### src/rtl/mult_seq_ctrl_pkg.sv
// Shared constants for the time-shared 2x2 lookup-table multiplier.
package mult_seq_ctrl_pkg;

  typedef enum logic [1:0] {
    ST_IDLE  = 2'd0,
    ST_RUN   = 2'd1,
    ST_DRAIN = 2'd2,
    ST_DONE  = 2'd3
  } state_e;

  localparam int unsigned LUT_LAT = 1;
  localparam int unsigned DIG     = 2;

  // Nibble k holds (k[3:2] * k[1:0]); entry 15 (3*3=9) is the top nibble.
  localparam logic [63:0] LUT_TABLE = 64'h9630_6420_3210_0000;

endpackage

### src/rtl/mult2_lut.sv
// Registered 2-bit x 2-bit product table with asynchronous clear.
module mult2_lut
  import mult_seq_ctrl_pkg::*;
(
  input  logic       clk,
  input  logic       rst,
  input  logic [1:0] x,
  input  logic [1:0] y,
  output logic [3:0] p
);

  logic [3:0] r_p;

  always_ff @(posedge clk or posedge rst) begin
    if (rst) begin
      r_p <= '0;
    end else begin
      r_p <= LUT_TABLE[{x, y, 2'b00} +: 4];
    end
  end

  assign p = r_p;

endmodule

### src/rtl/mult_seq_ctrl.sv
// Sequencing controller: walks all radix-4 digit pairs through one shared LUT,
// shifting and accumulating the partial products behind a start/busy/done handshake.
module mult_seq_ctrl
  import mult_seq_ctrl_pkg::*;
#(
  parameter int unsigned WIDTH = 4
) (
  input  logic               clk,
  input  logic               rst,
  input  logic               start,
  input  logic [WIDTH-1:0]   a,
  input  logic [WIDTH-1:0]   b,
  output logic               busy,
  output logic               done,
  output logic [2*WIDTH-1:0] out
);

  localparam int unsigned D  = WIDTH / DIG;
  localparam int unsigned CW = (D > 1) ? $clog2(D) : 1;
  localparam int unsigned AW = 2 * WIDTH;
  localparam int unsigned SW = $clog2(AW);
  localparam logic [CW-1:0] LAST = CW'(D - 1);

  state_e               r_state, w_state_d;
  logic [WIDTH-1:0]     r_a, r_b;
  logic [CW-1:0]        r_i, r_j;
  logic [AW-1:0]        r_acc, w_acc_d, r_out;
  logic [LUT_LAT-1:0]   r_vld;
  logic [LUT_LAT*SW-1:0] r_tag;
  logic                 w_accept, w_issue;
  logic [SW-1:0]        w_tag, w_tag_out;
  logic [DIG-1:0]       w_x, w_y;
  logic [3:0]           w_p;

  assign w_x   = r_a[DIG*r_i +: DIG];
  assign w_y   = r_b[DIG*r_j +: DIG];
  assign w_tag = SW'(DIG * (32'(r_i) + 32'(r_j)));

  mult2_lut u_lut (
    .clk (clk),
    .rst (rst),
    .x   (w_x),
    .y   (w_y),
    .p   (w_p)
  );

  // Shift tag travels alongside the pair so it lines up with the LUT output.
  assign w_tag_out = r_tag[LUT_LAT*SW-1 -: SW];
  assign w_acc_d   = r_acc + (r_vld[LUT_LAT-1] ? (AW'(w_p) << w_tag_out) : '0);

  always_comb begin
    w_state_d = r_state;
    w_accept  = 1'b0;
    w_issue   = 1'b0;
    case (r_state)
      ST_IDLE, ST_DONE: begin
        if (start) begin
          w_accept  = 1'b1;
          w_state_d = ST_RUN;
        end else begin
          w_state_d = ST_IDLE;
        end
      end
      ST_RUN: begin
        w_issue = 1'b1;
        if (r_i == LAST && r_j == LAST) w_state_d = ST_DRAIN;
      end
      ST_DRAIN: w_state_d = ST_DONE;
    endcase
  end

  always_ff @(posedge clk or posedge rst) begin
    if (rst) begin
      r_state <= ST_IDLE;
      r_a     <= '0;
      r_b     <= '0;
      r_i     <= '0;
      r_j     <= '0;
      r_acc   <= '0;
      r_out   <= '0;
      r_vld   <= '0;
      r_tag   <= '0;
    end else begin
      r_state <= w_state_d;
      r_vld   <= LUT_LAT'({r_vld, w_issue});
      r_tag   <= (LUT_LAT*SW)'({r_tag, w_tag});
      if (w_accept) begin
        r_a   <= a;
        r_b   <= b;
        r_i   <= '0;
        r_j   <= '0;
        r_acc <= '0;
      end else begin
        r_acc <= w_acc_d;
        if (w_issue) begin
          if (r_j == LAST) begin
            r_j <= '0;
            r_i <= (r_i == LAST) ? '0 : r_i + 1'b1;
          end else begin
            r_j <= r_j + 1'b1;
          end
        end
      end
      // DRAIN folds in the last partial product on the same edge that publishes it.
      if (r_state == ST_DRAIN) r_out <= w_acc_d;
    end
  end

  assign busy = (r_state == ST_RUN) || (r_state == ST_DRAIN);
  assign done = (r_state == ST_DONE);
  assign out  = r_out;

endmodule

### config.mk
export PLATFORM = ihp-sg13g2
export DESIGN_NAME = mult_seq_ctrl
export DESIGN_NICKNAME = d
export VERILOG_FILES = /design/src/rtl/mult_seq_ctrl_pkg.sv /design/src/rtl/mult2_lut.sv /design/src/rtl/mult_seq_ctrl.sv
export SDC_FILE = /design/constraint.sdc
export NUM_CORES = 1
export LEC_CHECK = 0
export BUFFER_PORTS_ARGS = -buffer_cell sg13g2_buf_4
export CAP_MARGIN = 5
export CORE_MARGIN = 25
export CORE_UTILIZATION = 50
export DETAILED_ROUTE_END_ITERATION = 8
export GPL_TIMING_DRIVEN = 0
export PLACE_DENSITY = 0.71
export RECOVER_POWER = 100
export SLEW_MARGIN = 20
export SYNTH_ARGS = -nofsm -noshare
export SYNTH_HDL_FRONTEND = slang
export SYNTH_SLANG_ARGS = --single-unit
### constraint.sdc
create_clock -name clk -period 2.22 [get_ports clk]
set_clock_uncertainty 0.2 [all_clocks]
set_input_delay 0.444 -clock clk [delete_from_list [all_inputs] [get_ports clk]]
set_output_delay 0.444 -clock clk [all_outputs]
set_load 0.005 [all_outputs]
Word-level counts from Yosys, hierarchy flattened
Cells that the tools add are included.
Word-level totals
  bits in registers: 35
  latch bits: 0
  memory bits (writable): 0
  memory bits (read-only): 0
  output and inout port bits: 10
  memories kept: 0
Operators by class
  add/sub/neg operators: 4
  multipliers: 0
  div/mod/pow operators: 0
  magnitude comparators: 0
  equality and inequality tests: 4
  shifts and indexed selects: 4
  multiplexer cells: 15
  bitwise logic cells: 0
  reduce and logical (&&, ||, !) cells: 7
Operators by type and width (count)
  64-bit by 7-bit variable part select with 4-bit output (first input constant): 1
  8-bit 2-to-1 mux: 2
  1-bit 2-to-1 mux: 11
  8-bit adder: 1
  4-bit by 3-bit variable part select with 2-bit output: 2
  4-bit by 3-bit left shift with 8-bit output: 1
  2-bit one-hot mux with 3 select lines: 1
  2-bit equality test (second input constant): 2
  2-bit nonzero test: 2
  1-bit adder (second input constant): 2
  1-bit by 1-bit adder with 2-bit output: 1
  2-bit by 1-bit equality test with 1-bit output (second input constant): 1
  2-bit zero test: 1
  2-bit 2-to-1 mux: 1
  2-bit != test (second input constant): 1
  2-bit AND reduction: 1
  2-bit OR reduction: 1
  1-bit logical AND: 1
  1-bit logical OR: 1

Logic depth before layout (Yosys ltp)
Gate-level depths: netlist of the first run.
  word-level depth: 5
  mapped depth: 8

Modules after synthesis
Synthesis of the first run repeated with hierarchy kept, for this count alone.
Second synthesis, totals
  cell total of the unflattened synthesis: 217
  area total of the unflattened synthesis: 3664.9 µm²
Modules (own cells, without submodules)
  mult_seq_ctrl: instances 1, cells each 205, area each 3396.3 µm², seq. area each 1518.7 µm²
  mult2_lut: instances 1, cells each 12, area each 268.5 µm², seq. area each 196.0 µm²

Least setup slack after synthesis of the first run
No wires, ideal clock.
  path type: register -> register
  start point: register r_tag[1]
  end point: register r_acc[7]
  arrival: 1190 ps
  required time: 1898 ps
  path slack: 708 ps
  stages on the path, launching flop included: 9
  buffers on the path: 1
  cells stage by stage: dfrbpq_1 -> buf_16 -> nand2b_1 -> nand2b_1 -> o21ai_1 -> nand3_1 -> and2_1 -> a221oi_1 -> mux2_1
On the way
  longest elaborated chain between the ends: 4
RTL lines
  from (decl): line mult_seq_ctrl.sv:29  | logic [LUT_LAT*SW-1:0] r_tag;
  from (signal assigned): line mult_seq_ctrl.sv:86  | r_tag <= (LUT_LAT*SW)'({r_tag, w_tag});
  4-bit by 3-bit left shift with 8-bit output: line mult_seq_ctrl.sv:49  | assign w_acc_d = r_acc + (r_vld[LUT_LAT-1] ? (AW'(w_p) << w_tag_out) : '0);
  8-bit 2-to-1 mux: line mult_seq_ctrl.sv:49
  8-bit adder: line mult_seq_ctrl.sv:49
  8-bit 2-to-1 mux: line mult_seq_ctrl.sv:87  | if (w_accept) begin
  to (signal assigned): line mult_seq_ctrl.sv:94  | r_acc <= w_acc_d;
  to (decl): line mult_seq_ctrl.sv:27  | logic [AW-1:0] r_acc, w_acc_d, r_out;
No other way between the ends.
A chain may end at the register's enable or synchronous reset.

Worst setup path after layout of the first run
Same ends and word-level chain as after synthesis.

==> summary.md, run 1 <==
| Metric | Value |
|---|---|
| Top cells by area, synth | dfrbpq_1 51%, mux2_1 8.1%, xnor2_1 4.3%, nand2_1 4.1%, nor2_1 3.5% |
| Synth Flop Type | dfrbpq_1 |
| Leak pwr | 181 nW |
| Buffer count from post-CTS setup fixing | 0 |
| Synth area leader | dfrbpq_1 |
| Slew @ Worst Pin | approximately 230 ps |
| Initial Util | 52.1% |
| CTS Buf Count | 9 |
| Ys Warns | 1 |
| Largest net degree at the start of global routing | 9 |
| H-tree Lvls | 3 |
| Post-DR wirelength/cell | 23.0 um |
| Max_cap viols | 0 |
| I/O Pins | 21 |
| Critical Path Sink Type | register |
| Worst-Skew Late Latency | approximately 220 ps |
| #FFs+latches synth | 35 |
| Hold wc startpoint | out[4] |
| GPL Wtd Cong | slightly below 0.5 |
| Rows | 21 |
| Die width | 132 um |
| Grt total ovfl | 0 |
| Count leader, synth | dfrbpq_1 |
| CP max FO | 8 |
| Post-Syn Nets | 200 |
| Vias in the first global route | ~1400 |
| Final Net Count | approximately 240 |
| Post-synth top cells | 35 x dfrbpq_1, 19 x nand2_1, 16 x nor2_1 |
| WL Metal2 | 2910 um |
| # diodes | 0 |
| Port Buf Inserts | 20 |
| Remaining DRCs | 0 |
| Via count | 1428 |
| Height of the die | 132 um |
| Avg Cell Area, Syn | around 18 um2 |
| Critical Path Source Type | register |
| Tmin final | around 1900 ps |
| Synth Cell Area | 0.00336 mm2 |
| Post-cts resize count | 0 |
| Design Area, Final | 0.00388 mm2 |
| CTS Hold Bufs | 0 |
| Synth Instances | around 190 |
| Crit Path Category | reg2reg |
| Fmax | around 530 MHz |
| Clock tree buffer depth | 2 |
| Clock Pin Slew Worst Setup and Hold Paths | 40 ps |
| CP Data Required Time | 2130 ps |
| Metal4 WL | 112 um |
| Yosys cell types | 25 |
| Router iterations before antenna repair | 4 |
| Worst Setup SP | r_tag[1] |
| Via density | 6.10 |
| Status | finished, final reports clean |
| Worst slew margin | between 90% and 100% |
| Final ANT Viol Nets | 0 |
| Total Power | 0.00247 W |
| CORE AREA | 0.00644 mm2 |
| Worst reg2reg startpoint | r_tag[1] |
| Fin. Hold Viols | 0 |
| CTS tree | done |
| Final Max Tran Viols | 0 |
| DP HPWL | 4100 um |
| Starting DRT DRC Count | 58 |
| Clock root buffer | buf_4 |
| Tap Cells | 0 |
| Register area share after synthesis | 51.1% |
| Setup violations, final | 0 |
| Setup TNS | 0 ps |
| Final period utilization | ~85% |
| Synth-to-Final Area Change | 15.7% |
| Unrepaired setup endpoints after global routing | false |
| Overall routed net length | around 5400 um |
| Tot GR Track Use | 4.48% |
| Worst Hold Class | reg2reg |
| Peak VDD IR | 7.19 mV |
| Clock sink total | 35 |
| Yosys top cell area share | 51.1% |
| Power Density | 636 mW/mm2 |
| First-pass GRT wire length | around 8600 um |
| Crit path DAT | 1800 ps |
| Share of cells above drive strength 1 | about 9.0% |
| FILL cells | 340 |
| Die footprint | 0.0174 mm2 |
| Cell area after placement | around 0.0037 mm2 |
| Max-fanout violation count | 0 |
| Metal3 WL post-DR | 2370 um |
| Initial antenna violation count | 0 |
cell type report:
type	instances	area (um2)	share of cell area, %
Clock buffer	9	131	3.36
Timing Repair Buffer	31	370	9.53
Buffer	5	74.4	1.91
Inverter	6	32.7	0.841
Sequential cell	35	1710	44.1
Clock inverter	5	27.2	0.701
Multi-Input combinational cell	143	1530	39.5
sequential cells by signal, indices dropped and copies added (netlist names):
| signal | flops |
|---|---|
| out | 8 |
| r_acc | 8 |
| r_a | 4 |
| r_b | 4 |
| u_lut.p | 4 |
| r_state | 2 |
| r_tag | 2 |
| r_i | 1 |
| r_j | 1 |
| r_vld | 1 |
cell families (layout without fill, tap and decap cells):
group                  after synthesis  count (layout)  share of synthesized area (%)
AO/OA/AOI/OAI                       31              31                           9.29
XOR/XNOR                            16              16                           6.92
buffers and inverters               11              56                           3.19
flip-flops                          35              35                           51.1
multiplexers                        15              15                           8.11
AND/OR/NAND/NOR                     81              81                           21.4
layout by cell type, fill, tap and decap left out, types with 6 or more instances in the layout:
master and instances:
and2_1 8, xnor2_1 10, nand2b_1 6, inv_1 11, nand2_1 19, buf_1 15
nor2_1 16, o21ai_1 12, xor2_1 6, nand3_1 11, dlygate4sd2_1 11, buf_4 18
a21oi_1 9, mux2_1 15, dfrbpq_1 35
critical path, stage by stage (launching register included):
cell	delay [ps]
dfrbpq_1	210
buf_16	90
buf_1	120
nand2b_1	120
nand2b_1	90
o21ai_1	190
nand3_1	250
and2_1	150
a221oi_1	170
mux2_1	200
layer usage:
| metal | share of wire (%) | track usage (%) |
|---|---|---|
| Metal2 | 54 | 11.4 |
| Metal3 | 44 | 6.95 |
| Metal4 | 2.1 | 0.0263 |
| Metal5 | 0 | 0 |
path summary, 6_finish.rpt:
kind / end / slack [ps] / cells past startpoint
hold / removal: out[4] / 80 / 2
max in group asynchronous: out[7] / 970 / 4
hold reg to reg: out[4] / 80 / 2
min in group asynchronous: r_vld / 550 / 3
setup reg to reg: r_acc[7] / 320 / 9
setup / recovery: r_acc[7] / 320 / 9
where the power goes:
| group | internal [W] | switching (W) |
|---|---|---|
| Sequential | 0.00125 | 0.000136 |
| Combinational | 0.000436 | 0.000346 |
| Clock | 0.000155 | 0.000148 |
| Total | 0.00184 | 0.000630 |
stage by stage:
step	cells	util, %	hold WS [ps]	worst slack [ps]
after floorplan	189	-	70.2	708
after global placement	209	56.6	74.6	507
after detailed placement	220	57.9	79.5	362
after CTS	234	60.3	91.1	343
after global routing	234	60.3	97.6	200
final	234	60.3	80.5	324
No activity file was read; power rests on OpenSTA's default activity.
==> inputs of run 2 (changes only) <==
==> constraint.sdc (replaced) <==
create_clock -name clk -period 1.8 [get_ports clk]
set_clock_uncertainty 0.2 [all_clocks]
set_input_delay 0.36 -clock clk [delete_from_list [all_inputs] [get_ports clk]]
set_output_delay 0.36 -clock clk [all_outputs]
set_load 0.005 [all_outputs]
==> run 2 against run 1 <==
Effect of this change: first-iteration DRC count up 10%; clock power is 22% higher; highest routed layer is now Metal5; sequential power up 23%; power is 25% higher; core utilization is 1.2 points higher; count of clock-buffer cells in the layout did not move; final cell count rose by 3.0%; largest power group unchanged; sequential share of layout area shrank 0.78 points.
==> summary.md, run 2 (synthesis results as in run 1) <==
| Metric | Value |
|---|---|
| Grt total ovfl | 0 (unchanged) |
| Crit Path Category | reg2reg |
| Crit path max-delay cell type | a22oi_1 |
| Clock root buffer | buf_4 |
| CTS Buf Count | 9 (unchanged) |
| Final Net Count | 249 (+2.9%) |
| Reg2Reg Capture Point | r_acc[7] |
| Crit path DAT | 1680 ps (-120 ps) |
| Largest net degree at the start of global routing | 9 (unchanged) |
| Clock Pin Slew Worst Setup and Hold Paths | 40 ps (about the same) |
| Critical Path Source Type | register |
| Status | finished, final reports clean |
| Clock share of power | 12.0% (-0.3 points) |
| Initial antenna violation count | 0 (unchanged) |
| Post-DR wirelength/cell | 22.9 um (-0.56%) |
| FILL cells | 333 (-2.1%) |
| Final Max Tran Viols | 0 (unchanged) |
| Final ANT Viol Nets | 0 (unchanged) |
| WL Metal2 | 2930 um (+0.90%) |
| Worst Setup SP | r_tag[1] |
| Metal4 WL | 206 um (+84%) |
| Layout Utilization | 61.5% (+1.2 points) |
| Most frequent cells in the layout | 34 x dfrbpq_1, 20 x buf_4, 18 x nand2_1 |
| CP Data Required Time | 1710 ps (-420 ps) |
| WP depth | 9 (unchanged) |
| DP HPWL | 4100 um (unchanged) |
| Leak pwr | 178 nW (-1.3%) |
| Total Power | 0.00308 W (+25%) |
| Cell mode on critical path | nand2b_1 |
| CTS Hold Bufs | 0 (unchanged) |
| Setup slack, reg-to-reg | 20 ps (-300 ps) |
| GPL Wtd Cong | 0.489 (unchanged) |
| H-tree Lvls | 3 (unchanged) |
| Height of the die | 132 um (unchanged) |
| I/O Pins | 21 (unchanged) |
| Vias in the first global route | 1436 (+2.1%) |
| Router iterations before antenna repair | 4 (unchanged) |
| First-pass GRT wire length | 8720 um (+1.0%) |
| Clock tree buffer depth | 2 (unchanged) |
| CORE AREA | 0.00644 mm2 (unchanged) |
| Tot GR Track Use | 4.51% (+0.034 points) |
| Peak VDD IR | 6.77 mV (-5.8%) |
| WHS | 80.0 ps (-0.523 ps) |
| Die footprint | 0.0174 mm2 (unchanged) |
| CP max FO | 8 (unchanged) |
| # diodes | 0 (unchanged) |
| Place WS | -56.0 ps (-418 ps) |
| Worst slew margin | 90.8% (+0.12 points) |
| Fmax | 563 MHz (+6.7%) |
| CTS tree | done |
| Remaining DRCs | 0 (unchanged) |
| Via density | 6.12 (+0.29%) |
| Max_cap viols | 0 (unchanged) |
| Worst-Skew Late Latency | 220 ps (about the same) |
| Logic pwr share | 32.4% (+0.7 points) |
| Rows | 21 (unchanged) |
| Fin. Hold Viols | 0 (unchanged) |
| Seq pwr share | 55.6% (-0.5 points) |
| CP endpoint | r_acc[7] |
| Biggest cell delay along the critical path | 220 ps (-30 ps) |
| Final Worst Setup Slack | 23.5 ps (-300 ps) |
| Power Density | 778 mW/mm2 (+22%) |
| Critical Path Sink Type | register |
| Final period utilization | 98.7% (+13 points) |
| Cell-internal power | 0.00230 W (+25%) |
| Net Sw Frac | 25.4% (-0.082 points) |
| Worst Hold Class | reg2reg |
| Worst path cell trace | buf_16 > buf_4 > nand2b_1 > nand2b_1 > o21ai_1 > a22oi_1 > and2_2 > a221oi_1 > mux2_1 |
| WP buf/inv | 2 (unchanged) |
| Metal3 WL post-DR | 2360 um (-0.34%) |
| Starting DRT DRC Count | 64 (+10%) |
| CP top delay family | compound AO/OA/AOI/OAI gates |
| Slew @ Worst Pin | 230 ps (-2.92 ps) |
| Max-fanout violation count | 0 (unchanged) |
| Worst reg2reg startpoint | r_tag[1] |
| Synth-to-Final Area Change | 17.9% |
| Cell area after placement | 0.00373 mm2 (unchanged) |
| Sw power | 0.000782 W (+24%) |
| Tap Cells | 0 (unchanged) |
| Clock sink total | 35 (unchanged) |
| Most common library cell in the layout ignoring fill and taps | dfrbpq_1 |
| Share of cells above drive strength 1 | 12.9% (+3.9 points) |
| Tmin final | 1780 ps (-120 ps) |
| Depth of the most critical reg-to-reg path | 9 (unchanged) |
| Setup violations, final | 0 (unchanged) |
| Initial Util | 52.1% (unchanged) |
| Unrepaired setup endpoints after global routing | true |
| Die width | 132 um (unchanged) |
| Design Area, Final | 0.00396 mm2 (+1.9%) |
| Overall routed net length | 5520 um (+2.4%) |
| Via count | 1475 (+3.3%) |
| Port Buf Inserts | 20 (unchanged) |
## run 2: changes by cell type in the layout (fill, tap and decap cells not counted), sizes merged
cell	change
buf	+8
dlygate4sd2	-1
## run 2: power by group through the flow
stage	clock network (W)	logic, W	registers, W
floorplan	0	0.000706	0.00169
global placement	0	0.000935	0.00172
detailed placement	0	0.000989	0.00173
CTS	0.000390	0.00100	0.00172
global route	0.000420	0.00111	0.00174
finish	0.000370	0.000998	0.00171
## run 2: worst register-to-register path: cells and delay by family (launching register included)
family	cells	stage delay [ps]
AND/OR/NAND/NOR	3	340
buffers and inverters	2	170
multiplexers	1	200
AO/OA/AOI/OAI	3	560
flip-flops	1	200
## run 2: routing by layer
layer,share of wire [%],up-vias,track usage (%)
Metal1,-,782,-
Metal3,43,38,6.97
Metal2,53,653,11.4
Metal4,3.7,2,0.158
Metal5,0.31,-,0
## run 2: through the flow
stage | TNS [ps] | cells
6_report | 0 | 241
5_1_grt | -53.5 | 241
4_1_cts | -24.2 | 236
3_5_place_dp | -97.5 | 220
3_3_place_gp | 0 | 209
2_1_floorplan | 0 | 189
## run 2: what timing repair did
| action | CTS | global route |
|---|---|---|
| pin swaps | 2 | 4 |
| setup buffers | 2 | 5 |
| setup endpoints to repair | 3 | 8 |
| resized for setup | 1 | 8 |
## run 2: worst min path at each step
| stage | startpoint | endpoint | slack, ps | cells past startpoint |
|---|---|---|---|---|
| final | out[4] | out[4] | 80 | 2 |
| after global routing | out[4] | out[4] | 100 | 2 |
| after detailed placement | out[4] | out[4] | 80 | 2 |
| after floorplan | out[0] | out[0] | 70 | 2 |
| after CTS | out[4] | out[4] | 90 | 2 |
| after global placement | out[2] | out[2] | 70 | 2 |
## run 2: cell type report
cell class,count,area [um2],area share (%)
flip-flops and latches,35,1720,43.4
inverters,6,32.7,0.825
multi-input cells,143,1540,39.0
plain buffers,5,74.4,1.88
repair buffers,38,435,11.0
clock buffers,9,131,3.30
clock inverters,5,27.2,0.687
==> inputs of run 3 (changes only) <==
==> constraint.sdc (replaced) <==
create_clock -name clk -period 1.8 [get_ports clk]
set_clock_uncertainty 0.2 [all_clocks]
set_input_delay 0.36 -clock clk [delete_from_list [all_inputs] [get_ports clk]]
set_output_delay 0.36 -clock clk [all_outputs]
set_load 0.1 [all_outputs]
==> run 3 against run 2 <==
Effect of this change: combinational power up 32%; count of clock-buffer cells in the layout unchanged; global-route usage did not move; non-clock buffer count did not move; final cell count unchanged; power rose by 10%; via count shrank 0.34%; critical path depth unchanged; largest cell class unchanged; sequential cell count stayed put; die area did not move; clock power about the same; maximum frequency hardly changed.
==> summary.md, run 3 (synthesis results as in run 1) <==
| Metric | Value |
|---|---|
| Synth-to-Final Area Change | 16.0% |
| Placed Cells | 220 (unchanged) |
| FILL cells | 341 (+2.4%) |
| Metal3 usage | 6.97% (unchanged) |
| Clock sink total | 35 (unchanged) |
| Critical Path Sink Type | register |
| Status | finished, final reports clean |
| CP Data Required Time | 1710 ps (about the same) |
| Die width | 132 um (unchanged) |
| Setup slack, reg-to-reg | 20 ps (about the same) |
| Global routing Metal2 resource utilization | 11.4% (unchanged) |
| Via density | 6.10 (-0.34%) |
| Depth of the most critical reg-to-reg path | 9 (unchanged) |
| Critical Path Source Type | register |
| # diodes | 0 (unchanged) |
| Max_cap viols | 0 (unchanged) |
| Overall routed net length | 5520 um (about the same) |
| CP max FO | 8 (unchanged) |
| Most used routing layer | Metal2 |
| Vias in the first global route | 1436 (unchanged) |
| Max-fanout violation count | 0 (unchanged) |
| Unrepaired setup endpoints after global routing | true |
| Grt total ovfl | 0 (unchanged) |
| Rows | 21 (unchanged) |
| Worst slew margin | 83.1% (-7.7 points) |
| Fin cells | 241 (unchanged) |
| CTS tree | done |
| Final ANT Viol Nets | 0 (unchanged) |
| Final Max Tran Viols | 0 (unchanged) |
| Leak pwr | 181 nW (+1.6%) |
| Via count | 1470 (-0.34%) |
| Tmin final | 1780 ps (+0.340 ps) |
| Fin. Hold Viols | 0 (unchanged) |
| Hold wc startpoint | out[0] |
| Final Net Count | 249 (unchanged) |
| Initial antenna violation count | 0 (unchanged) |
| Worst-Skew Late Latency | 220 ps (about the same) |
| Clock Pin Slew Worst Setup and Hold Paths | 40 ps (about the same) |
| Cell area after placement | 0.00373 mm2 (unchanged) |
| Most frequent cells in the layout | 34 x dfrbpq_1, 26 x buf_1, 20 x buf_4 |
| Power Density | 874 mW/mm2 (+12%) |
| DP HPWL | 4100 um (unchanged) |
| Share of cells above drive strength 1 | 12.9% (unchanged) |
| Most common library cell in the layout ignoring fill and taps | dfrbpq_1 |
| Largest net degree at the start of global routing | 9 (unchanged) |
| I/O Pins | 21 (unchanged) |
| Height of the die | 132 um (unchanged) |
| Tap Cells | 0 (unchanged) |
| WHS Path Cells | 2 (unchanged) |
| Fmax | 563 MHz (about the same) |
| Clock root buffer | buf_4 |
| Hold endpoint | out[0] |
| CORE AREA | 0.00644 mm2 (unchanged) |
| Tot GR Track Use | 4.51% (unchanged) |
| Initial Util | 52.1% (unchanged) |
| Starting DRT DRC Count | 65 (+1.6%) |
| Crit Path Category | reg2reg |
| Logic pwr share | 38.7% (+6.3 points) |
| Total Power | 0.00340 W (+10%) |
| Port Buf Inserts | 20 (unchanged) |
| Post-DR wirelength/cell | 22.9 um (about the same) |
| Design Area, Final | 0.00389 mm2 (-1.6%) |
| Clock share of power | 10.9% (-1.1 points) |
| Router iterations before antenna repair | 4 (unchanged) |
| Slew @ Worst Pin | 423 ps (+193 ps) |
| Die footprint | 0.0174 mm2 (unchanged) |
| Clock tree buffer depth | 2 (unchanged) |
| CTS Hold Bufs | 0 (unchanged) |
| Setup violations, final | 0 (unchanged) |
| Seq pwr share | 50.4% (-5.2 points) |
| H-tree Lvls | 3 (unchanged) |
| CTS Buf Count | 9 (unchanged) |
| Remaining DRCs | 0 (unchanged) |
| Crit path DAT | 1690 ps (about the same) |
| Final period utilization | 98.7% (about the same) |
| Metal4 usage in global routing | 0.158% (unchanged) |
| Peak VDD IR | 6.77 mV (about the same) |
| Reg2Reg Capture Point | r_acc[7] |
| WHS | 81.8 ps (+1.82 ps) |
| Sw power | 0.00114 W (+46%) |
| Cell-internal power | 0.00226 W (-1.7%) |
| Worst Hold Class | reg2reg |
| First-pass GRT wire length | 8720 um (unchanged) |
| GPL Wtd Cong | 0.489 (unchanged) |
| Worst reg2reg startpoint | r_tag[1] |
| Net Sw Frac | 33.6% (+8.2 points) |
[run 3: worst max-delay path, stage by stage (launching register included)]
cell and delay (ps):
dfrbpq_2 200, buf_16 80, buf_4 80, nand2b_1 100, nand2b_1 90, o21ai_1 180, a22oi_1 220, and2_2 150
a221oi_1 160, mux2_1 200
[run 3: worst max-delay path by stage]
| stage | start | endpoint | depth (start not counted) |
|---|---|---|---|
| 2_1_floorplan | r_tag[1] | r_acc[7] | 8 |
| 3_3_place_gp | r_tag[1] | r_acc[7] | 8 |
| 3_5_place_dp | r_state[1] | r_a[2] | 8 |
| 4_1_cts | r_tag[1] | r_acc[7] | 9 |
| 5_1_grt | r_tag[1] | r_acc[7] | 9 |
| 6_report | r_tag[1] | r_acc[7] | 9 |
[run 3: metrics by stage]
step	setup TNS (ps)	util (%)	worst slack [ps]
floorplan	0	-	288
global placement	0	56.6	138
detailed placement	-97.5	57.9	-56.0
CTS	-24.2	60.6	-24.2
global route	-53.5	60.5	-49.2
finish	0	60.5	23.1
[run 3: what timing repair did]
action / CTS / global route
pin swaps: 2 / 4
setup buffers: 2 / 5
resized for setup: 1 / 8
setup endpoints to repair: 3 / 8
[run 3: power by group through the flow]
stage	logic [W]	clock network (W)	registers, W
2_1_floorplan	0.000788	0	0.00197
3_3_place_gp	0.00130	0	0.00172
3_5_place_dp	0.00136	0	0.00173
4_1_cts	0.00137	0.000390	0.00172
5_1_grt	0.00142	0.000420	0.00174
6_report	0.00132	0.000372	0.00171
[run 3: area by class of cell]
type                            instances  area (um2)  area share (%)
Sequential cell                        35        1720            44.1
Clock inverter                          5        27.2           0.699
Clock buffer                            9         131            3.36
Buffer                                  5        74.4            1.91
Multi-Input combinational cell        143        1540            39.6
Timing Repair Buffer                   38         370            9.51
Inverter                                6        32.7           0.839
[run 3: routing by layer]
layer	routed length, um	part of all wire, %
Metal5	0	0
Metal4	209	3.8
Metal3	2380	43
Metal2	2930	53
